This run uses the IHP SG13G2 PDK with a modified .lib file. The gates' delay, capacitance and power values were changed, so the results differ from those of the original IHP SG13G2. The other PDK files (.lef, .gds, wire RC) are unchanged.

[src/rtl/one_counter_pkg.sv]
// Shared state encodings and mode constants for the iterative one-counter family.
package one_counter_pkg;

  localparam logic [1:0] ST_IDLE = 2'd0;
  localparam logic [1:0] ST_RUN  = 2'd1;
  localparam logic [1:0] ST_DONE = 2'd2;

  localparam logic MODE_ONES  = 1'b0;
  localparam logic MODE_ZEROS = 1'b1;

  typedef enum logic [1:0] {
    StIdle = ST_IDLE,
    StRun  = ST_RUN,
    StDone = ST_DONE
  } state_e;

endpackage

[src/rtl/popcount_chunk.sv]
// Combinational population count of a W-bit slice.
module popcount_chunk #(
  parameter int unsigned W = 4,
  localparam int unsigned CW = $clog2(W + 1)
) (
  input  logic [W-1:0]  i_bits,
  output logic [CW-1:0] o_cnt
);

  always_comb begin
    o_cnt = '0;
    for (int i = 0; i < int'(W); i++) begin
      o_cnt = o_cnt + CW'(i_bits[i]);
    end
  end

endmodule

[src/rtl/one_counter_v3_iter.sv]
// Iterative set/clear-bit counter: consumes CHUNK_W bits per cycle and stops once
// the unconsumed part of the word is zero.
module one_counter_v3_iter
  import one_counter_pkg::*;
#(
  parameter int unsigned DATA_W  = 32,
  parameter int unsigned CHUNK_W = 4,
  localparam int unsigned CNT_W  = $clog2(DATA_W + 1)
) (
  input  logic              i_clk,
  input  logic              i_rst_n,
  input  logic              i_start,
  input  logic              i_mode,
  input  logic [DATA_W-1:0] i_data,
  input  logic              i_clear,
  output logic              o_busy,
  output logic              o_done,
  output logic [CNT_W-1:0]  o_count
);

  localparam int unsigned PC_W = $clog2(CHUNK_W + 1);

  state_e             state_q, state_d;
  logic [DATA_W-1:0]  shreg_q, shreg_d, shreg_shr;
  logic [CNT_W-1:0]   acc_q, acc_d;
  logic [CNT_W-1:0]   count_q, count_d;
  logic [PC_W-1:0]    chunk_cnt;

  // A full-width shift is spelled out so no out-of-range shift amount is elaborated.
  if (CHUNK_W == DATA_W) begin : g_full_chunk
    assign shreg_shr = '0;
  end else begin : g_part_chunk
    assign shreg_shr = shreg_q >> CHUNK_W;
  end

  popcount_chunk #(
    .W (CHUNK_W)
  ) u_popcount (
    .i_bits (shreg_q[CHUNK_W-1:0]),
    .o_cnt  (chunk_cnt)
  );

  always_comb begin
    state_d = state_q;
    shreg_d = shreg_q;
    acc_d   = acc_q;
    count_d = count_q;
    if (i_clear) begin
      state_d = StIdle;
      shreg_d = '0;
      acc_d   = '0;
    end else begin
      case (state_q)
        StIdle, StDone: begin
          if (i_start) begin
            shreg_d = (i_mode == MODE_ZEROS) ? ~i_data : i_data;
            acc_d   = '0;
            state_d = StRun;
          end else begin
            state_d = StIdle;
          end
        end
        StRun: begin
          acc_d   = acc_q + CNT_W'(chunk_cnt);
          shreg_d = shreg_shr;
          if (shreg_shr == '0) begin
            state_d = StDone;
            count_d = acc_d;
          end
        end
        default: state_d = StIdle;
      endcase
    end
  end

  always_ff @(posedge i_clk or negedge i_rst_n) begin
    if (!i_rst_n) begin
      state_q <= StIdle;
      shreg_q <= '0;
      acc_q   <= '0;
      count_q <= '0;
    end else begin
      state_q <= state_d;
      shreg_q <= shreg_d;
      acc_q   <= acc_d;
      count_q <= count_d;
    end
  end

  assign o_busy  = (state_q == StRun);
  assign o_done  = (state_q == StDone);
  assign o_count = count_q;

endmodule
[config.mk]
export PLATFORM = ihp-sg13g2
export DESIGN_NAME = one_counter_v3_iter
export DESIGN_NICKNAME = d
export VERILOG_FILES = /design/src/rtl/one_counter_pkg.sv /design/src/rtl/popcount_chunk.sv /design/src/rtl/one_counter_v3_iter.sv
export SDC_FILE = /design/constraint.sdc
export NUM_CORES = 1
export LEC_CHECK = 0
export ABC_AREA = 1
export ABC_CLOCK_PERIOD_IN_PS = 1070
export BUFFER_PORTS_ARGS = -buffer_cell sg13g2_buf_2
export CELL_PAD_IN_SITES_DETAIL_PLACEMENT = 1
export CELL_PAD_IN_SITES_GLOBAL_PLACEMENT = 1
export CORE_MARGIN = 22
export CORE_UTILIZATION = 44
export DETAILED_ROUTE_END_ITERATION = 12
export GPL_TIMING_DRIVEN = 0
export LIB_FILES = /design/modified/sg13g2_stdcell_typ_1p20V_25C.lib
export PLACE_DENSITY_LB_ADDON = 0.1
export SLEW_MARGIN = 20
export SYNTH_ARGS = -nofsm -noshare
export SYNTH_HDL_FRONTEND = slang
export SYNTH_SLANG_ARGS = --single-unit
[constraint.sdc]
create_clock -name i_clk -period 1.07 [get_ports i_clk]
set_clock_uncertainty 0.15 [all_clocks]
set_input_delay 0.107 -clock i_clk [delete_from_list [all_inputs] [get_ports i_clk]]
set_output_delay 0.107 -clock i_clk [all_outputs]
set_load 0.02 [all_outputs]
[ihp-sg13g2_excerpts/config.mk]
# Excerpt of ihp-sg13g2/config.mk
# The design's config.mk overrides what is set with ?=.
export DONT_USE_CELLS += \
sg13g2_lgcp_1 \
sg13g2_sighold \
sg13g2_slgcp_1 \
sg13g2_dfrbp_2
export CORE_MARGIN ?= 17.5
export PLACE_DENSITY ?= 0.65
export MIN_ROUTING_LAYER    ?= Metal2
export MAX_ROUTING_LAYER    ?= Metal5
[ihp-sg13g2_excerpts/tech.lef]
# Excerpt of ihp-sg13g2/lef/sg13g2_tech.lef
LAYER Metal1
  TYPE ROUTING ;
  DIRECTION HORIZONTAL ;
  PITCH 0.42 ;
  WIDTH 0.16 ;
END Metal1
LAYER Metal2
  TYPE ROUTING ;
  DIRECTION VERTICAL ;
  PITCH 0.48 ;
  WIDTH 0.20 ;
END Metal2
LAYER Metal3
  TYPE ROUTING ;
  DIRECTION HORIZONTAL ;
  PITCH 0.42 ;
  WIDTH 0.20 ;
END Metal3
LAYER Metal4
  TYPE ROUTING ;
  DIRECTION VERTICAL ;
  PITCH 0.48 ;
  WIDTH 0.20 ;
END Metal4
LAYER Metal5
  TYPE ROUTING ;
  DIRECTION HORIZONTAL ;
  PITCH 0.42 ;
  WIDTH 0.20 ;
END Metal5
# Excerpt of ihp-sg13g2/lef/sg13g2_stdcell.lef
SITE CoreSite
  CLASS CORE ;
  SIZE 0.48 BY 3.78 ;
END CoreSite
[ihp-sg13g2_excerpts/setRC.tcl]
# Excerpt of ihp-sg13g2/setRC.tcl
# kohm/um and pF/um, for estimates until the routed wires are extracted.
set_layer_rc -layer Metal2 -resistance 2.53519E-03 -capacitance 1.69121E-04
set_layer_rc -layer Metal3 -resistance 1.54329E-03 -capacitance 1.82832E-04
set_layer_rc -layer Metal4 -resistance 6.31424E-04 -capacitance 1.66454E-04
set_layer_rc -layer Metal5 -resistance 6.84051E-04 -capacitance 8.57431E-05
set_wire_rc -signal -resistance 2.07259E-03 -capacitance 1.73072E-04
set_wire_rc -clock -resistance 2.48603E-03 -capacitance 1.44812E-04
[ihp-sg13g2_excerpts/modified/cells.lib]
/* modified .lib (not the original values) */
/* An excerpt, not the whole library; the values are the modified ones that the flow read. It holds,
   for a selection of cell families, the type with the most instances after synthesis of the first
   run. It also covers part of the worst setup path after layout of the first run. Some of that
   path's arcs have their delay table, with only the index points near the path's slews and loads.
   Of an arc's conditions, only those that set its delay on the path are kept. Further tables are
   examples, with their first few index points only. Everything else is left out. */
/* /design/modified/sg13g2_stdcell_typ_1p20V_25C.lib (modified) */
library (sg13g2_stdcell_typ_1p20V_25C) {
  delay_model : table_lookup;
  capacitive_load_unit (1,pf);
  leakage_power_unit : "1pW";
  time_unit : "1ns";
  voltage_unit : "1V";
  nom_voltage : 1.2;
  power_lut_template (POWER_7x7ds1) {
    variable_1 : input_transition_time;
    variable_2 : total_output_net_capacitance;
  }
  lu_table_template (TIMING_DELAY_7x7ds1) {
    variable_1 : input_net_transition;
    variable_2 : total_output_net_capacitance;
  }
  power_lut_template (passive_POWER_7x1ds1) {
    variable_1 : input_transition_time;
  }
  cell (sg13g2_a21oi_1) {
    area : 9.072;
    cell_leakage_power : 192.321;
    pin (Y) {
      direction : "output";
      function : "!((A1*A2)+B1)";
      timing () {
        related_pin : "A1";
        timing_sense : negative_unate;
        timing_type : combinational;
        cell_rise (TIMING_DELAY_7x7ds1) {
          index_1 ("0.0186, 0.0966, 0.174");
          index_2 ("0.001, 0.0234");
          values ( \
            "0.0450338, 0.171555", \
            "0.0697419, 0.202716", \
            "0.0832671, 0.228914" \
          );
        }
      }
    }
    pin (A1) {
      direction : "input";
      capacitance : 0.00304406;
    }
    pin (A2) {
      direction : "input";
      capacitance : 0.00307998;
    }
    pin (B1) {
      direction : "input";
      capacitance : 0.00290707;
    }
  }
  cell (sg13g2_and4_1) {
    area : 14.5152;
    cell_leakage_power : 202.039;
    pin (X) {
      direction : "output";
      function : "(A*B*C*D)";
      timing () {
        related_pin : "A";
        timing_sense : positive_unate;
        timing_type : combinational;
        cell_rise (TIMING_DELAY_7x7ds1) {
          index_1 ("0.0186, 0.0966");
          index_2 ("0.001, 0.0234");
          values ( \
            "0.0728211, 0.125856", \
            "0.0920704, 0.145544" \
          );
        }
      }
    }
    pin (A) {
      direction : "input";
      capacitance : 0.00251196;
    }
    pin (B) {
      direction : "input";
      capacitance : 0.00264554;
    }
    pin (C) {
      direction : "input";
      capacitance : 0.00264066;
    }
    pin (D) {
      direction : "input";
      capacitance : 0.0026491;
    }
  }
  cell (sg13g2_buf_1) {
    area : 7.2576;
    cell_leakage_power : 108.111;
    pin (X) {
      direction : "output";
      function : "A";
      timing () {
        related_pin : "A";
        timing_sense : positive_unate;
        timing_type : combinational;
        cell_rise (TIMING_DELAY_7x7ds1) {
          index_1 ("0.0186, 0.0966");
          index_2 ("0.001, 0.0234, 0.039");
          values ( \
            "0.0442338, 0.10263, 0.141413", \
            "0.0738471, 0.132813, 0.171659" \
          );
        }
      }
    }
    pin (A) {
      direction : "input";
      capacitance : 0.00208232;
    }
  }
  cell (sg13g2_dfrbpq_1) {
    area : 48.9888;
    cell_leakage_power : 454.359;
    pin (Q) {
      direction : "output";
      function : "IQ";
    }
    pin (CLK) {
      direction : "input";
      capacitance : 0.00268659;
      internal_power () {
        rise_power (passive_POWER_7x1ds1) {
          index_1 ("0.0186, 0.0966");
          values ( \
            "0.0110468, 0.0106605" \
          );
        }
      }
    }
    pin (D) {
      direction : "input";
      capacitance : 0.00137703;
    }
    pin (RESET_B) {
      direction : "input";
      capacitance : 0.00493406;
    }
    ff (IQ,IQN) {
      clear : "RESET_B'";
      clocked_on : "CLK";
      next_state : "D";
    }
  }
  cell (sg13g2_dfrbpq_2) {
    area : 50.8032;
    pin (Q) {
      direction : "output";
      function : "IQ";
      timing () {
        related_pin : "CLK";
        timing_sense : non_unate;
        timing_type : rising_edge;
        cell_fall (TIMING_DELAY_7x7ds1) {
          index_1 ("0.0186, 0.0966");
          index_2 ("0.001, 0.0468");
          values ( \
            "0.105081, 0.144376", \
            "0.128755, 0.168005" \
          );
        }
      }
    }
    pin (CLK) {
      direction : "input";
      capacitance : 0.00269569;
    }
    pin (D) {
      direction : "input";
      capacitance : 0.00138058;
    }
    pin (RESET_B) {
      direction : "input";
      capacitance : 0.0049768;
    }
    ff (IQ,IQN) {
      clear : "RESET_B'";
      clocked_on : "CLK";
      next_state : "D";
    }
  }
  cell (sg13g2_inv_1) {
    area : 5.4432;
    cell_leakage_power : 80.0141;
    pin (Y) {
      direction : "output";
      function : "!(A)";
      timing () {
        related_pin : "A";
        timing_sense : negative_unate;
        timing_type : combinational;
        cell_fall (TIMING_DELAY_7x7ds1) {
          index_1 ("0.0186, 0.0966");
          index_2 ("0.001, 0.0234, 0.039");
          values ( \
            "0.0113338, 0.0411245, 0.0607666", \
            "0.02262, 0.0671745, 0.0886247" \
          );
        }
      }
    }
    pin (A) {
      direction : "input";
      capacitance : 0.00295347;
    }
  }
  cell (sg13g2_mux2_1) {
    area : 18.144;
    cell_leakage_power : 403.996;
    pin (X) {
      direction : "output";
      function : "(!S*A0)+(S*A1)";
      timing () {
        related_pin : "A0";
        timing_sense : positive_unate;
        timing_type : combinational;
        cell_rise (TIMING_DELAY_7x7ds1) {
          index_1 ("0.0186, 0.0966");
          index_2 ("0.001, 0.0234, 0.039");
          values ( \
            "0.0536561, 0.101618, 0.131766", \
            "0.0777754, 0.125964, 0.156177" \
          );
        }
      }
    }
    pin (A0) {
      direction : "input";
      capacitance : 0.00280836;
    }
    pin (A1) {
      direction : "input";
      capacitance : 0.00291346;
    }
    pin (S) {
      direction : "input";
      capacitance : 0.00510081;
    }
  }
  cell (sg13g2_nand2_1) {
    area : 7.2576;
    cell_leakage_power : 99.9321;
    pin (Y) {
      direction : "output";
      function : "!(A*B)";
      internal_power () {
        related_pin : "B";
        rise_power (POWER_7x7ds1) {
          index_1 ("0.0186, 0.0966");
          index_2 ("0.001, 0.0234");
          values ( \
            "0.00178388, 0.0019188", \
            "0.00164437, 0.00179431" \
          );
        }
      }
    }
    pin (A) {
      direction : "input";
      capacitance : 0.00285707;
    }
    pin (B) {
      direction : "input";
      capacitance : 0.00294834;
    }
  }
  cell (sg13g2_nand3_1) {
    area : 9.072;
    pin (Y) {
      direction : "output";
      function : "!(A*B*C)";
      timing () {
        related_pin : "A";
        timing_sense : negative_unate;
        timing_type : combinational;
        cell_fall (TIMING_DELAY_7x7ds1) {
          index_1 ("0.0186, 0.0966, 0.174");
          index_2 ("0.001, 0.0234");
          values ( \
            "0.0399759, 0.164021", \
            "0.0631727, 0.197544", \
            "0.0779262, 0.229619" \
          );
        }
      }
    }
    pin (A) {
      direction : "input";
      capacitance : 0.00285097;
    }
    pin (B) {
      direction : "input";
      capacitance : 0.0029794;
    }
    pin (C) {
      direction : "input";
      capacitance : 0.00294938;
    }
  }
  cell (sg13g2_nor4_1) {
    area : 10.8864;
    cell_leakage_power : 98.7642;
    pin (Y) {
      direction : "output";
      function : "!(A+B+C+D)";
      timing () {
        related_pin : "A";
        timing_sense : negative_unate;
        timing_type : combinational;
        cell_rise (TIMING_DELAY_7x7ds1) {
          index_1 ("0.0186, 0.0966, 0.174");
          index_2 ("0.001, 0.0234");
          values ( \
            "0.119346, 0.39408", \
            "0.145396, 0.420933", \
            "0.162752, 0.440821" \
          );
        }
      }
    }
    pin (A) {
      direction : "input";
      capacitance : 0.00319582;
    }
    pin (B) {
      direction : "input";
      capacitance : 0.00321321;
    }
    pin (C) {
      direction : "input";
      capacitance : 0.00318039;
    }
    pin (D) {
      direction : "input";
      capacitance : 0.00303087;
    }
  }
  cell (sg13g2_o21ai_1) {
    area : 9.072;
    cell_leakage_power : 121.574;
    pin (Y) {
      direction : "output";
      function : "!((A1+A2)*B1)";
      timing () {
        related_pin : "A2";
        timing_sense : negative_unate;
        timing_type : combinational;
        cell_rise (TIMING_DELAY_7x7ds1) {
          index_1 ("0.0186, 0.0966, 0.174");
          index_2 ("0.001, 0.0234, 0.039");
          values ( \
            "0.0345054, 0.127655, 0.191004", \
            "0.0518595, 0.148675, 0.212232", \
            "0.0640398, 0.169209, 0.233025" \
          );
        }
      }
    }
    pin (A1) {
      direction : "input";
      capacitance : 0.0034727;
    }
    pin (A2) {
      direction : "input";
      capacitance : 0.00344082;
    }
    pin (B1) {
      direction : "input";
      capacitance : 0.00330592;
    }
  }
  cell (sg13g2_xnor2_1) {
    area : 14.5152;
    pin (Y) {
      direction : "output";
      function : "!(A^B)";
      timing () {
        related_pin : "B";
        timing_sense : positive_unate;
        timing_type : combinational;
        when : "A";
        cell_fall (TIMING_DELAY_7x7ds1) {
          index_1 ("0.0186, 0.0966");
          index_2 ("0.001, 0.0234, 0.039");
          values ( \
            "0.0424445, 0.0962821, 0.133819", \
            "0.0613352, 0.116596, 0.154263" \
          );
        }
      }
    }
    pin (A) {
      direction : "input";
      capacitance : 0.00573423;
    }
    pin (B) {
      direction : "input";
      capacitance : 0.00519008;
    }
  }
  cell (sg13g2_xor2_1) {
    area : 14.5152;
    cell_leakage_power : 199.602;
    pin (X) {
      direction : "output";
      function : "(A^B)";
      internal_power () {
        related_pin : "B";
        rise_power (POWER_7x7ds1) {
          index_1 ("0.0186, 0.0966, 0.174");
          index_2 ("0.001, 0.0234, 0.039");
          values ( \
            "0.00437871, 0.00412071, 0.00398732", \
            "0.0039493, 0.00391509, 0.00382891", \
            "0.00385339, 0.00386644, 0.00380319" \
          );
        }
      }
    }
    pin (A) {
      direction : "input";
      capacitance : 0.00586018;
    }
    pin (B) {
      direction : "input";
      capacitance : 0.00523832;
    }
  }
}
(results with the modified .lib)
## Word level (Yosys, flattened, before mapping)

Cells that the tools add are included.
W data, S select, Z words.

- Flip-flop bits (word level): 46
- Output and inout bits: 8
- Bits of input ports: 37
- Logic and storage cells: 31

- Add/sub/neg operators: 4
- Multiplexer cells: 11
- Bitwise operators: 2
- Reductions and logical operators: 6
- Equal/unequal tests: 4

Operator list:

| cell | count |
|---|---|
| $mux W32 | 3 |
| $pmux W32 S2 | 1 |
| $logic_not A32 Y1 | 1 |
| $not A32 Y32 | 1 |
| $mux W6 | 2 |
| $pmux W6 S2 | 1 |
| $add A3 B1 Y3 | 2 |
| $add A6 B3 Y6 | 1 |
| $mux W2 | 2 |
| $pmux W2 S2 | 1 |
| $ne A3 B2 Y1 const B | 1 |
| $ne A3 B3 Y1 const B | 1 |
| $reduce_and A3 Y1 | 1 |
| $reduce_bool A3 Y1 | 1 |
| $add A1 B1 Y2 | 1 |
| $eq A2 B1 Y1 const B | 1 |
| $eq A2 B2 Y1 const B | 1 |
| $logic_not A2 Y1 | 1 |
| $reduce_and A2 Y1 | 1 |
| $reduce_or A2 Y1 | 1 |
| $mux W1 | 1 |
| $not A1 Y1 | 1 |

## Logic depth before layout (Yosys ltp)

Gate-level depths: netlist of the first run.

- Depth after elaboration: 6
- Depth in mapped cells: 13
- Mapped depth without buffers: 13

## Cells and area by module

A second synthesis of the first run with hierarchy kept.

- Cell total of the unflattened synthesis: 327
- Area total of the unflattened synthesis: 4850.8 µm²

Modules (own cells, without submodules):

| module | sequential area each (µm²) | instances | cells an instance | area an instance (µm²) |
|---|---|---|---|---|
| one_counter_v3_iter | 2253.5 | 1 | 314 | 4720.2 |
| popcount_chunk | 0.0 | 1 | 13 | 130.6 |

## Least setup slack after synthesis of the first run

No wires, ideal clock.

- Path kind: register -> register
- From: register state_q[0]
- To: register state_q[0]
- Buffers on the path: 1
- Data required time: 847 ps
- Period minus slack after synthesis: 990 ps
- Setup time: 73 ps
- Path slack: 80 ps
- Cell stages (with the launch flop): 7
- Arrival time: 767 ps
- Path through: dfrbpq_1 inv_1 nor2_1 nand2_2 inv_1 buf_2 a21o_1

- Elaborated cells on any way between the ends: 7
- Those cells by class: eq/ne (3); mux (2); reduce/logical (2)

RTL lines:

| item | line | RTL |
|---|---|---|
| from (decl) | one_counter_v3_iter.sv:23 | `state_e state_q, state_d;` |
| from (signal assigned) | one_counter_v3_iter.sv:78 | `state_q <= StIdle;` |
| from (signal assigned) | one_counter_v3_iter.sv:83 | `state_q <= state_d;` |
| $eq A2 B1 Y1 * | - |  |
| via o_busy | one_counter_v3_iter.sv:16 | `output logic o_busy,` |
| $pmux W2 S2 | one_counter_v3_iter.sv:53 | `case (state_q)` |
| $mux W2 | one_counter_v3_iter.sv:48 | `if (i_clear) begin` |

The timed path passes the listed nets; every way through them passes the cells marked *.
A chain may end at the register's enable or synchronous reset.

## Worst setup path in the final report of the first run

- From: register shreg_q[0]
- To: register acc_q[5]

- Cells in the longest elaborated chain, start to end: 6

RTL lines:

| item | line | RTL |
|---|---|---|
| from (decl) | one_counter_v3_iter.sv:24 | `logic [DATA_W-1:0] shreg_q, shreg_d, shreg_shr;` |
| from (signal assigned) | one_counter_v3_iter.sv:84 | `shreg_q <= shreg_d;` |
| $add A1 B1 Y2 | popcount_chunk.sv:13 | `o_cnt = o_cnt + CW'(i_bits[i]);` |
| $add A3 B1 Y3 (2 in series) | popcount_chunk.sv:13 |  |
| $add A6 B3 Y6 | one_counter_v3_iter.sv:64 | `acc_d = acc_q + CNT_W'(chunk_cnt);` |
| $pmux W6 S2 | one_counter_v3_iter.sv:53 |  |
| $mux W6 | one_counter_v3_iter.sv:48 |  |
| to (signal assigned) | one_counter_v3_iter.sv:80 | `acc_q <= '0;` |
| to (signal assigned) | one_counter_v3_iter.sv:85 | `acc_q <= acc_d;` |
| to (decl) | one_counter_v3_iter.sv:25 | `logic [CNT_W-1:0] acc_q, acc_d;` |

No other way between the ends.

## Use of the excerpt's cells after synthesis of the first run

Instances and area:

| cell | count | total area (µm²) |
|---|---|---|
| nand2_1 | 91 | 660.4 |
| dfrbpq_1 | 46 | 2253.5 |
| o21ai_1 | 33 | 299.4 |
| xor2_1 | 25 | 362.9 |
| nand3_1 | 22 | 199.6 |
| inv_1 | 18 | 98.0 |
| xnor2_1 | 17 | 246.8 |
| buf_1 | 9 | 65.3 |
| nor4_1 | 7 | 76.2 |
| a21oi_1 | 4 | 36.3 |
| mux2_1 | 2 | 36.3 |
| and4_1 | 1 | 14.5 |
| other types (11) | 17 | 185.1 |
| total | 292 | 4534.2 |

## Worst setup path after layout of the first run, arc by arc

Extracted parasitics: loads include the wires, and delays are computed at the effective capacitance, not at the whole load.

- Path kind: register -> register
- Clock arrival at the launching flip-flop: 0.1953 ns

Arcs:

| cell | pins | edges | wire delay to the input (ns) | slew at the input (ns) | fanout | load (pF) | arc delay (ns) | output arrival (ns) |
|---|---|---|---|---|---|---|---|---|
| dfrbpq_2 | CLK -> Q | rise -> fall | 0.0000 | 0.0408 | 4 | 0.0166 | 0.1252 | 0.3205 |
| xnor2_1 | A -> Y | fall -> fall | 0.0001 | 0.0241 | 1 | 0.0069 | 0.0586 | 0.3792 |
| xnor2_1 | B -> Y | fall -> fall | 0.0001 | 0.0351 | 2 | 0.0114 | 0.0716 | 0.4508 |
| o21ai_1 | A2 -> Y | fall -> rise | 0.0001 | 0.0504 | 2 | 0.0127 | 0.0908 | 0.5417 |
| inv_1 | A -> Y | rise -> fall | 0.0002 | 0.0923 | 1 | 0.0051 | 0.0300 | 0.5719 |
| o21ai_1 | A1 -> Y | fall -> rise | 0.0000 | 0.0198 | 2 | 0.0086 | 0.0710 | 0.6430 |
| inv_1 | A -> Y | rise -> fall | 0.0001 | 0.0697 | 1 | 0.0102 | 0.0348 | 0.6778 |
| o21ai_1 | A2 -> Y | fall -> rise | 0.0002 | 0.0262 | 2 | 0.0099 | 0.0731 | 0.7511 |
| inv_1 | A -> Y | rise -> fall | 0.0002 | 0.0763 | 1 | 0.0055 | 0.0278 | 0.7791 |
| o21ai_1 | A2 -> Y | fall -> rise | 0.0000 | 0.0187 | 3 | 0.0126 | 0.0827 | 0.8618 |
| nand3_1 | A -> Y | rise -> fall | 0.0002 | 0.0906 | 1 | 0.0059 | 0.0905 | 0.9525 |
| xnor2_1 | B -> Y | fall -> fall | 0.0000 | 0.0734 | 2 | 0.0108 | 0.0796 | 1.0322 |
| o21ai_1 | A2 -> Y | fall -> rise | 0.0001 | 0.0473 | 1 | 0.0039 | 0.0531 | 1.0854 |

- Arrival time: 1.0854 ns
- Data required time: 1.0395 ns
- Path slack: -0.0460 ns

(results with the modified .lib)
==> metrics.md, run 1 <==
| Metric | Value |
|---|---|
| Max_slew headroom | 0.908 |
| Overflow after GRT | 0 |
| Vias in the first global route | 2610 |
| Least-Margin Pin Slew | 0.231 ns |
| Initial antenna violation count | 0 |
| Clock transition at path regs | 0.04 ns |
| Commonest cells after routing, fill and taps aside | nand2_1, buf_2, dfrbpq_1 |
| Die H | 146 microns |
| Reg2reg start | shreg_q[0]$_DFFE_PN0P_ |
| PD cells | 666 nW/um^2 |
| WP data required | 1.04 ns |
| Post-synth net total | 329 |
| Hold_sp | i_data[1] |
| First-pass GRT wire length | 17000 microns |
| Vias per cell | 5.45 |
| CTS sink cnt | 46 |
| Seq/Total Area, Yosys | 0.497 |
| Metal4 Wirelength | 77 microns |
| Routed length on Metal2 | 6130 microns |
| Hold Path Class | input port to flop |
| Routed length on Metal3 | 4340 microns |
| Sw Share | 0.201 |
| Startpoint Class | flop |
| Clock latency on the worst-skew pair | 0.20 ns |
| PnR Total Power | 4.04 mW |
| Final nets | 455 |
| Clk buf depth | 2 |
| Final setup margin | -0.0460 ns |
| I/O pins | 45 |
| Dpl hpwl | 7640 microns |
| Filler cell count | 668 |
| Final Non-Filler Cells | 418 |
| Part of the power in registers | 0.651 |
| Syn Area/Cell | 15.5 sq um |
| Share of post-route cells with drive strength above 1 | 0.213 |
| Minimum clock period | 1.12 ns |
| R2r endpoint | acc_q[5]$_DFFE_PN0P_ |
| Setup repair after global routing missed its margin | yes |
| Maximum vdd drop | 6.88 mV |
| Nature of the critical path endpoint | flop |
| Status | finished, violations left |
| Largest net degree at the start of global routing | 9 |
| RD Place Congestion | 0.508 |
| R2r setup slk | -0.05 ns |
| # Taps | 0 |
| Top cell by count, worst path | o21ai_1 |
| Initial Util | 0.456 |
| CP Class | flop to flop |
| Mapped Cells | 292 |
| Root buf cell | buf_4 |
| CP max-delay cell | dfrbpq_2 |
| DRT iter0 DRCs | 78 |
| Die Wd | 146 microns |
| Distinct cells, synth | 23 |
| Combinational share of power | 0.173 |
| CTS H-Tree Depth | 3 |
| Final Hold Viols | 0 |
| Violated checks | setup timing |
| Max Slew Vio Count | 0 |
| Wire per inst | 25.2 microns |
| Reg2reg path depth | 12 |
| Dpl ws | -0.260 ns |
| CTS tree | done |
| Total wire length | 10600 microns |
| Leakage power | 298 nW |
| Num CTS Buffers | 9 |
| F_max | 896 MHz |
| Synth Cell Area | 4530 sq um |
| Max Fanout on Critical Path | 4 |
| Final setup violation count | 4 |
| I/O Buffers | 43 |
| Critical Path AT | 1.09 ns |
| Area delta synth->final | 33.7% |
| Placed cells | 358 |
| Internal | 3.23 mW |
| Max Cap Violations | 0 |
| Pre-Repair DR Iteration Count | 4 |
| # rows | 26 |
| Crit path from | shreg_q[0]$_DFFE_PN0P_ |
| Max-fanout violation count | 0 |
| Antenna-violating nets left | 0 |
| P_sw | 0.811 mW |
| Gr usage total | 0.0705 |
| Crit-path cells | xnor2_1, xnor2_1, o21ai_1, inv_1, o21ai_1, inv_1, o21ai_1, inv_1, o21ai_1, nand3_1, xnor2_1, o21ai_1 |
| Via count | 2279 |
| CP peak stage delay | 0.13 ns |
| ANT cells | 0 |
| Synth Register Bits | 46 |
| Worst Hold End | shreg_q[1]$_DFFE_PN0P_ |
| Synth warnings | 1 |
| Die area | 21200 sq um |
| Post-route DRC | 0 |
| Fin crit share | 1.04 |
| Worst Hold Path Cells | 5 |
| Core ar. | 9950 sq um |
| Clock share of power | 0.175 |
| Most common cell after layout, fill and taps aside | nand2_1 |
-- worst max-delay path, delay by kind of cell (launching register included) --
| family | cells | cell delay [ns] |
|---|---|---|
| xor gates and xnor gates | 3 | 0.21 |
| DFF | 1 | 0.13 |
| AOI/OAI and AO/OA | 5 | 0.36 |
| buffers and inverters | 3 | 0.09 |
| and+or+nand+nor | 1 | 0.09 |
-- power groups by stage --
stage	combinational, mW	sequential [mW]	clock, mW
floorplan	0.313	2.63	0
global placement	0.484	2.64	0
detailed placement	0.525	2.65	0
CTS	0.667	2.63	0.727
global route	0.774	2.64	0.796
finish	0.700	2.63	0.709
-- cells by family (layout without fill, tap and decap cells) --
kind of cell	count (synthesis)	in the layout	share of synthesized area
AND/OR/NAND/NOR	132	132	0.234
flip-flops	46	46	0.497
buffers and inverters	31	157	0.0452
multiplexers	3	3	0.0124
XOR/XNOR	42	42	0.134
AO/OA/AOI/OAI	38	38	0.0768
-- registers in the layout (all words and copies together), names as in the netlist --
register	count
shreg_q	32
acc_q	6
o_count	6
state_q	2
-- worst max-delay path by stage --
stage	to	slack, ns
global route	acc_q[5]$_DFFE_PN0P_	-0.19
floorplan	state_q[0]$_DFFE_PN0P_	0.08
CTS	acc_q[5]$_DFFE_PN0P_	-0.05
detailed placement	o_count[5]$_DFFE_PN0P_	-0.26
finish	acc_q[5]$_DFFE_PN0P_	-0.05
global placement	o_count[5]$_DFFE_PN0P_	-0.09
-- routing by layer --
metal   share of wire  vias up  global-route usage
Metal1              -     1233                   -
Metal2           0.58     1038               0.183
Metal3           0.41        8               0.108
Metal4         0.0073        0                   0
Metal5              0        -                   0
-- repair_timing --
item | CTS | global route
setup buffers | 19 | 9
hold endpoints to repair | 33 | 0
pin swaps | 11 | 14
endpoints found under the setup margin | 33 | 32
gates cloned | 0 | 0
hold buffers | 32 | 0
gates resized for setup | 25 | 15
-- per-stage QoR --
step / instance area, sq um / utilization / setup TNS, ns / hold slack (ns)
after floorplan: 4530 / - / 0 / 0.0181
after global placement: 4920 / 0.495 / -1.19 / 0.0269
after detailed placement: 5090 / 0.511 / -4.95 / 0.0295
after CTS: 5960 / 0.599 / -0.107 / 0.00974
after global routing: 6060 / 0.609 / -0.999 / 0.0150
final: 6060 / 0.609 / -0.101 / 0.0106
-- synth_stat cells --
master    number  area (sq um)
nor2_1         4          29.0
nor3_2         1          16.3
mux2_1         2          36.3
nand2_2        2          21.8
nand3b_1       1          12.7
nand2_1       91           660
xor2_1        25           363
xnor2_1       17           247
inv_1         18          98.0
o21ai_1       33           299
dfrbpq_1      46          2250
nor4_1         7          76.2
and4_1         1          14.5
buf_4          1          14.5
a21o_1         1          12.7
nor2_2         1          10.9
nand4_1        1          10.9
mux2_2         1          20.0
nand3_1       22           200
buf_1          9          65.3
and2_1         1          9.07
buf_2          3          27.2
a21oi_1        4          36.3
-- final cells by class --
cell class / count / area, sq um / area share
Buffer: 12 / 99.8 / 0.0165
Inverter: 18 / 99.8 / 0.0165
Sequential cell: 46 / 2260 / 0.373
Clock buffer: 9 / 131 / 0.0216
Timing Repair Buffer: 116 / 1320 / 0.218
Multi-Input combinational cell: 215 / 2140 / 0.353
Clock inverter: 2 / 10.9 / 0.00180
Note: power is estimated with default switching activity, not from simulation.
==> run 2, diff against run 1 <==
CELL_PAD_IN_SITES_GLOBAL_PLACEMENT = 2   (was 1)
CORE_UTILIZATION = 37   (was 44)
(results with the modified .lib)
==> run 2 against run 1 <==
Against the previous run:
- the flow still finishes with violations (setup timing)
- first-iteration DRC count is 22% higher
- cell count is 1.2% higher
- largest power group unchanged
- utilization is 9.6 points lower
- sequential cell count stayed put
==> metrics.md, run 2 (synthesis gave the netlist of run 1 again) <==
| Metric | Value |
|---|---|
| Status | finished, violations left |
| Violated checks | setup timing |
| RD Place Congestion | 0.501 |
| Vias in the first global route | 2548 |
| Vias per cell | 5.58 |
| Final setup margin | -0.0278 ns |
| Max Fanout on Critical Path | 8 |
| Clock latency on the worst-skew pair | 0.20 ns |
| Post-route core utilization | 0.513 |
| Clk buf depth | 2 |
| Setup repair after global routing missed its margin | yes |
| Final hold slack | 0.0104 ns |
| Gr usage total | 0.0645 |
| Share of post-route cells with drive strength above 1 | 0.232 |
| Via count | 2362 |
| Largest Register | shreg_q |
| I/O Buffers | 43 |
| Part of the power in registers | 0.642 |
| CP Class | flop to flop |
| Final nets | 460 |
| Antenna-violating nets left | 0 |
| Die Wd | 155 microns |
| Core ar. | 12100 sq um |
| # rows | 29 |
| Initial Util | 0.375 |
| Critical Path Sink | o_count[5]$_DFFE_PN0P_ |
| Largest net degree at the start of global routing | 9 |
| Internal | 3.26 mW |
| PnR Total Power | 4.10 mW |
| First-pass GRT wire length | 17200 microns |
| Minimum clock period | 1.10 ns |
| Maximum vdd drop | 9.89 mV |
| Root buf cell | buf_4 |
| Post-Layout Inst Area | 6210 sq um |
| Combinational share of power | 0.180 |
| Placed cells | 358 |
| Overflow after GRT | 0 |
| F_max | 911 MHz |
| Max Cap Violations | 0 |
| Worst Hold Path Cells | 5 |
| Die area | 23900 sq um |
| WP data required | 1.05 ns |
| ANT cells | 0 |
| Most common cell after layout, fill and taps aside | nand2_1 |
| Reg2reg start | shreg_q[16]$_DFFE_PN0P_ |
| CTS H-Tree Depth | 3 |
| # Taps | 0 |
| Dpl ws | -0.252 ns |
| CTS sink cnt | 46 |
| Max-fanout violation count | 0 |
| Crit path from | shreg_q[16]$_DFFE_PN0P_ |
| Critical Path AT | 1.07 ns |
| Startpoint Class | flop |
| I/O pins | 45 |
| Sw Share | 0.205 |
| P_sw | 0.840 mW |
| Commonest cells after routing, fill and taps aside | nand2_1, buf_2, dfrbpq_1 |
| Post-route DRC | 0 |
| Reg2reg path depth | 10 |
| Fin crit share | 1.03 |
| CTS tree | done |
| R2r endpoint | o_count[5]$_DFFE_PN0P_ |
| Total wire length | 11200 microns |
| R2r setup slk | -0.03 ns |
| Clock share of power | 0.178 |
| Final Hold Viols | 0 |
| PD cells | 661 nW/um^2 |
| Num CTS Buffers | 9 |
| Initial antenna violation count | 0 |
| Leakage power | 468 nW |
| Largest register FFs | 32 |
| Final setup violation count | 10 |
| Final Non-Filler Cells | 423 |
| Max_slew headroom | 0.895 |
| Dpl hpwl | 7790 microns |
| Hold Path Class | input port to flop |
| Wire per inst | 26.5 microns |
| Area delta synth->final | 36.9% |
| Setup Total Neg Slack | -0.152 ns |
| DRT iter0 DRCs | 95 |
| Pre-Repair DR Iteration Count | 4 |
| Max Slew Vio Count | 0 |
| Least-Margin Pin Slew | 0.263 ns |
| Nature of the critical path endpoint | flop |
| Clock transition at path regs | 0.04 ns |
| Cell Area, Placed | 5090 sq um |
| Die H | 155 microns |
## run 2: cell types whose count changed in the layout (fill, tap and decap cells not counted), sizes merged
cell         delta
buf             +2
dlygate4sd3     +3
## run 2: final cells by class
cell class	instances	area, sq um
Inverter	18	102
Fill cell	835	5890
Buffer	13	120
Clock buffer	9	131
Multi-Input combinational cell	215	2150
Sequential cell	46	2270
Timing Repair Buffer	120	1430
Clock inverter	2	10.9
## run 2: how the worst min path moves through the flow
stage                                       from                      to  slack, ns
after floorplan                          i_rst_n    acc_q[0]$_DFFE_PN0P_       0.02
after CTS                              i_data[0]  shreg_q[0]$_DFFE_PN0P_      0.001
after detailed placement  o_count[3]$_DFFE_PN0P_  o_count[3]$_DFFE_PN0P_       0.03
final                                    i_clear  state_q[1]$_DFFE_PN0P_       0.01
after global placement    o_count[3]$_DFFE_PN0P_  o_count[3]$_DFFE_PN0P_       0.03
after global routing                     i_clear  state_q[1]$_DFFE_PN0P_     -0.004
## run 2: metal layers
metal,global-route usage,wire (microns)
Metal5,0,0
Metal3,0.0912,4370
Metal2,0.177,6660
Metal4,0,192
## run 2: power groups by stage
| stage | logic [mW] | clock network (mW) | registers (mW) |
|---|---|---|---|
| floorplan | 0.313 | 0 | 2.63 |
| global placement | 0.494 | 0 | 2.65 |
| detailed placement | 0.532 | 0 | 2.65 |
| CTS | 0.699 | 0.747 | 2.63 |
| global route | 0.824 | 0.803 | 2.64 |
| finish | 0.740 | 0.731 | 2.63 |
## run 2: timing repair
item,4_1_cts,5_1_grt
setup endpoints to repair,36,36
gates resized for setup,33,20
hold endpoints to repair,33,4
hold buffers,34,1
setup buffers,21,7
pin swaps,14,13
## run 2: worst max-delay path: stages (launching register included)
cell	delay (ns)
dfrbpq_2	0.12
nor4_2	0.16
and4_1	0.14
nand4_1	0.08
buf_2	0.10
nor2_2	0.07
inv_2	0.03
buf_8	0.06
buf_16	0.06
nand2_1	0.03
o21ai_1	0.02
==> run 3, diff against run 2 <==
ABC_CLOCK_PERIOD_IN_PS = 1300   (was 1070)
CORE_UTILIZATION = 40   (was 37)
SYNTH_HIERARCHICAL = 1   (was default)
clock period = 1.3 ns   (was 1.07 ns; I/O delays follow)
(results with the modified .lib)
==> run 3 against run 2 <==
Against the previous run:
- the flow now finishes without violations
- sequential share of layout area is 0.50 points higher
- count of clock-buffer cells in the layout unchanged
- non-clock buffer count is 16 lower
- worst hold slack improved by 0.0095 ns
- register-to-register slack better by 0.12 ns
- worst setup slack improved by 0.12 ns
- critical path depth up 1
- sequential power is 17% lower
- utilization up 1.1 points
- fmax down 8.8%
- die area decreased by 0.74%
- largest cell class unchanged
==> metrics.md, run 3 <==
| Metric | Value |
|---|---|
| Status | finished, final reports clean |
| Filler cell count | 815 |
| Die Wd | 154 microns |
| Dpl ws | 0.112 ns |
| Overflow after GRT | 0 |
| Xor/xnor cell area share of the yosys netlist | 0.129 |
| Die area | 23800 sq um |
| Antenna-violating nets left | 0 |
| Total wire length | 10700 microns |
| Via count | 2413 |
| Clock latency on the worst-skew pair | 0.20 ns |
| Max Slew Vio Count | 0 |
| Minimum clock period | 1.20 ns |
| PnR Total Power | 3.42 mW |
| I/O Buffers | 43 |
| Wire per inst | 24.4 microns |
| PD cells | 561 nW/um^2 |
| Post-route DRC | 0 |
| Area delta synth->final | 25.5% |
| Placed cells | 394 |
| # rows | 28 |
| Synth Register Bits | 46 |
| Vias per cell | 5.51 |
| Least-Margin Pin Slew | 0.224 ns |
| Final setup violation count | 0 |
| Vias in the first global route | 2670 |
| Simple-Gate Fraction of Synth Area | 0.116 |
| Final Hold Viols | 0 |
| Largest register FFs | 32 |
| Count leader, synth | inv_1 |
| Setup Total Neg Slack | 0 ns |
| Initial Util | 0.417 |
| CTS tree | done |
| Seq/Total Area, Yosys | 0.465 |
| Final Non-Filler Cells | 438 |
| Final hold slack | 0.0200 ns |
| RD Place Congestion | 0.498 |
| Max-fanout violation count | 0 |
| WP data required | 1.28 ns |
| Startpoint Class | flop |
| Top cell type by total area after synthesis | dfrbpq_1 |
| Leakage power | 435 nW |
| Largest Register | shreg_q |
| Max Fanout on Critical Path | 3 |
| Dpl hpwl | 8310 microns |
| Die H | 154 microns |
| Top_reg_cell synth | dfrbpq_1 |
| Nature of the critical path endpoint | flop |
| Clock transition at path regs | 0.04 ns |
| CTS sink cnt | 46 |
| Most common cell after layout, fill and taps aside | inv_1 |
| Max_slew headroom | 0.911 |
| Largest net degree at the start of global routing | 9 |
| Core ar. | 11600 sq um |
| ANT cells | 0 |
| Mux contribution to synthesized area | 0.0150 |
| Distinct cells, synth | 21 |
| Initial antenna violation count | 0 |
| Dominant cells by area after synthesis | dfrbpq_1, o21ai_1, xor2_1 |
| Synth Cell Area | 4850 sq um |
| Root buf cell | buf_4 |
| Setup repair after global routing missed its margin | no |
| Main combinational cell family by area after synthesis | compound AO/OA/AOI/OAI gates |
| Commonest cells after routing, fill and taps aside | inv_1, o21ai_1, buf_2 |
| Post-synth net total | 364 |
| Final nets | 475 |
| Post-synth top cells | inv_1, o21ai_1, dfrbpq_1 |
| Hold Path Class | input port to flop |
| F_max | 830 MHz |
| Num CTS Buffers | 9 |
| Synth warnings | 4 |
| Gr usage total | 0.0649 |
| Clk buf depth | 2 |
| Fin crit share | 0.926 |
| First-pass GRT wire length | 17200 microns |
| DRT iter0 DRCs | 67 |
| Pre-Repair DR Iteration Count | 4 |
| Top-area cell type share of the netlist area | 0.465 |
| Mapped Cells | 327 |
| Syn Area/Cell | 14.8 sq um |
| I/O pins | 45 |
| Post-synthesis compound-gate area fraction | 0.168 |
| Share of post-route cells with drive strength above 1 | 0.180 |
| CP Class | flop to flop |
| Final setup margin | 0.0959 ns |
| Max Cap Violations | 0 |
| Critical Path AT | 1.18 ns |
| Maximum vdd drop | 8.37 mV |
| # Taps | 0 |
| CTS H-Tree Depth | 3 |
## run 3: cell type report
class                   instances  area [sq um]  area share
plain buffers                  17           160      0.0262
clock buffers                   9           131      0.0214
repair buffers                100          1100       0.180
inverters                      66           365      0.0599
clock inverters                 2          10.9     0.00179
flip-flops and latches         46          2250       0.370
multi-input cells             198          2070       0.340
## run 3: cells by family after synthesis
group | after synthesis
muxes | 4
AOI/OAI and AO/OA | 85
DFF | 46
xor gates and xnor gates | 43
buffers and inverters | 83
and+or+nand+nor | 66
## run 3: worst max-delay path: stages, from the launching register on
cell	delay (ns)
dfrbpq_1	0.13
xnor2_1	0.10
xnor2_1	0.09
nand2_2	0.06
o21ai_1	0.09
nor2_1	0.07
o21ai_1	0.08
inv_1	0.03
o21ai_1	0.10
nand3_1	0.10
xnor2_1	0.08
o21ai_1	0.05
## run 3: worst paths after layout
| check | slack [ns] | cells after the start | end | from |
|---|---|---|---|---|
| worst max-delay path | 0.1 | 11 | o_count[5]$_DFFE_PN0P_ | shreg_q[0]$_DFFE_PN0P_ |
| worst min-delay path | 0.02 | 5 | shreg_q[0]$_DFFE_PN0P_ | i_data[0] |
| worst max register to register | 0.1 | 11 | o_count[5]$_DFFE_PN0P_ | shreg_q[0]$_DFFE_PN0P_ |
| worst min register to register | 0.02 | 2 | o_count[1]$_DFFE_PN0P_ | o_count[1]$_DFFE_PN0P_ |
| max in group asynchronous | 0.65 | 3 | shreg_q[15]$_DFFE_PN0P_ | i_rst_n |
| min in group asynchronous | 0.08 | 2 | state_q[0]$_DFFE_PN0P_ | i_rst_n |
## run 3: repair_timing
action / CTS / global route
hold buffers: 32 / 0
setup endpoints to repair: 0 / 17
setup buffers: 0 / 1
hold endpoints to repair: 31 / 0
resized for setup: 0 / 2
## run 3: stage by stage
step                 util  area, sq um
finish              0.524         6090
global route        0.524         6090
CTS                 0.523         6080
detailed placement  0.466         5420
global placement    0.451         5240
floorplan               -         4850
## run 3: report_power, final
group	total (mW)	switching, mW	internal (mW)
registers	2.17	0.0478	2.13
logic	0.644	0.377	0.267
clock network	0.602	0.318	0.284
## run 3: per-layer routing
metal / track usage / share of wire / up-vias / wire, microns
Metal5: 0 / 0 / - / 0
Metal4: 0 / 0.015 / 0 / 163
Metal3: 0.102 / 0.45 / 23 / 4760
Metal2: 0.164 / 0.54 / 1086 / 5770
Metal1: - / - / 1304 / -
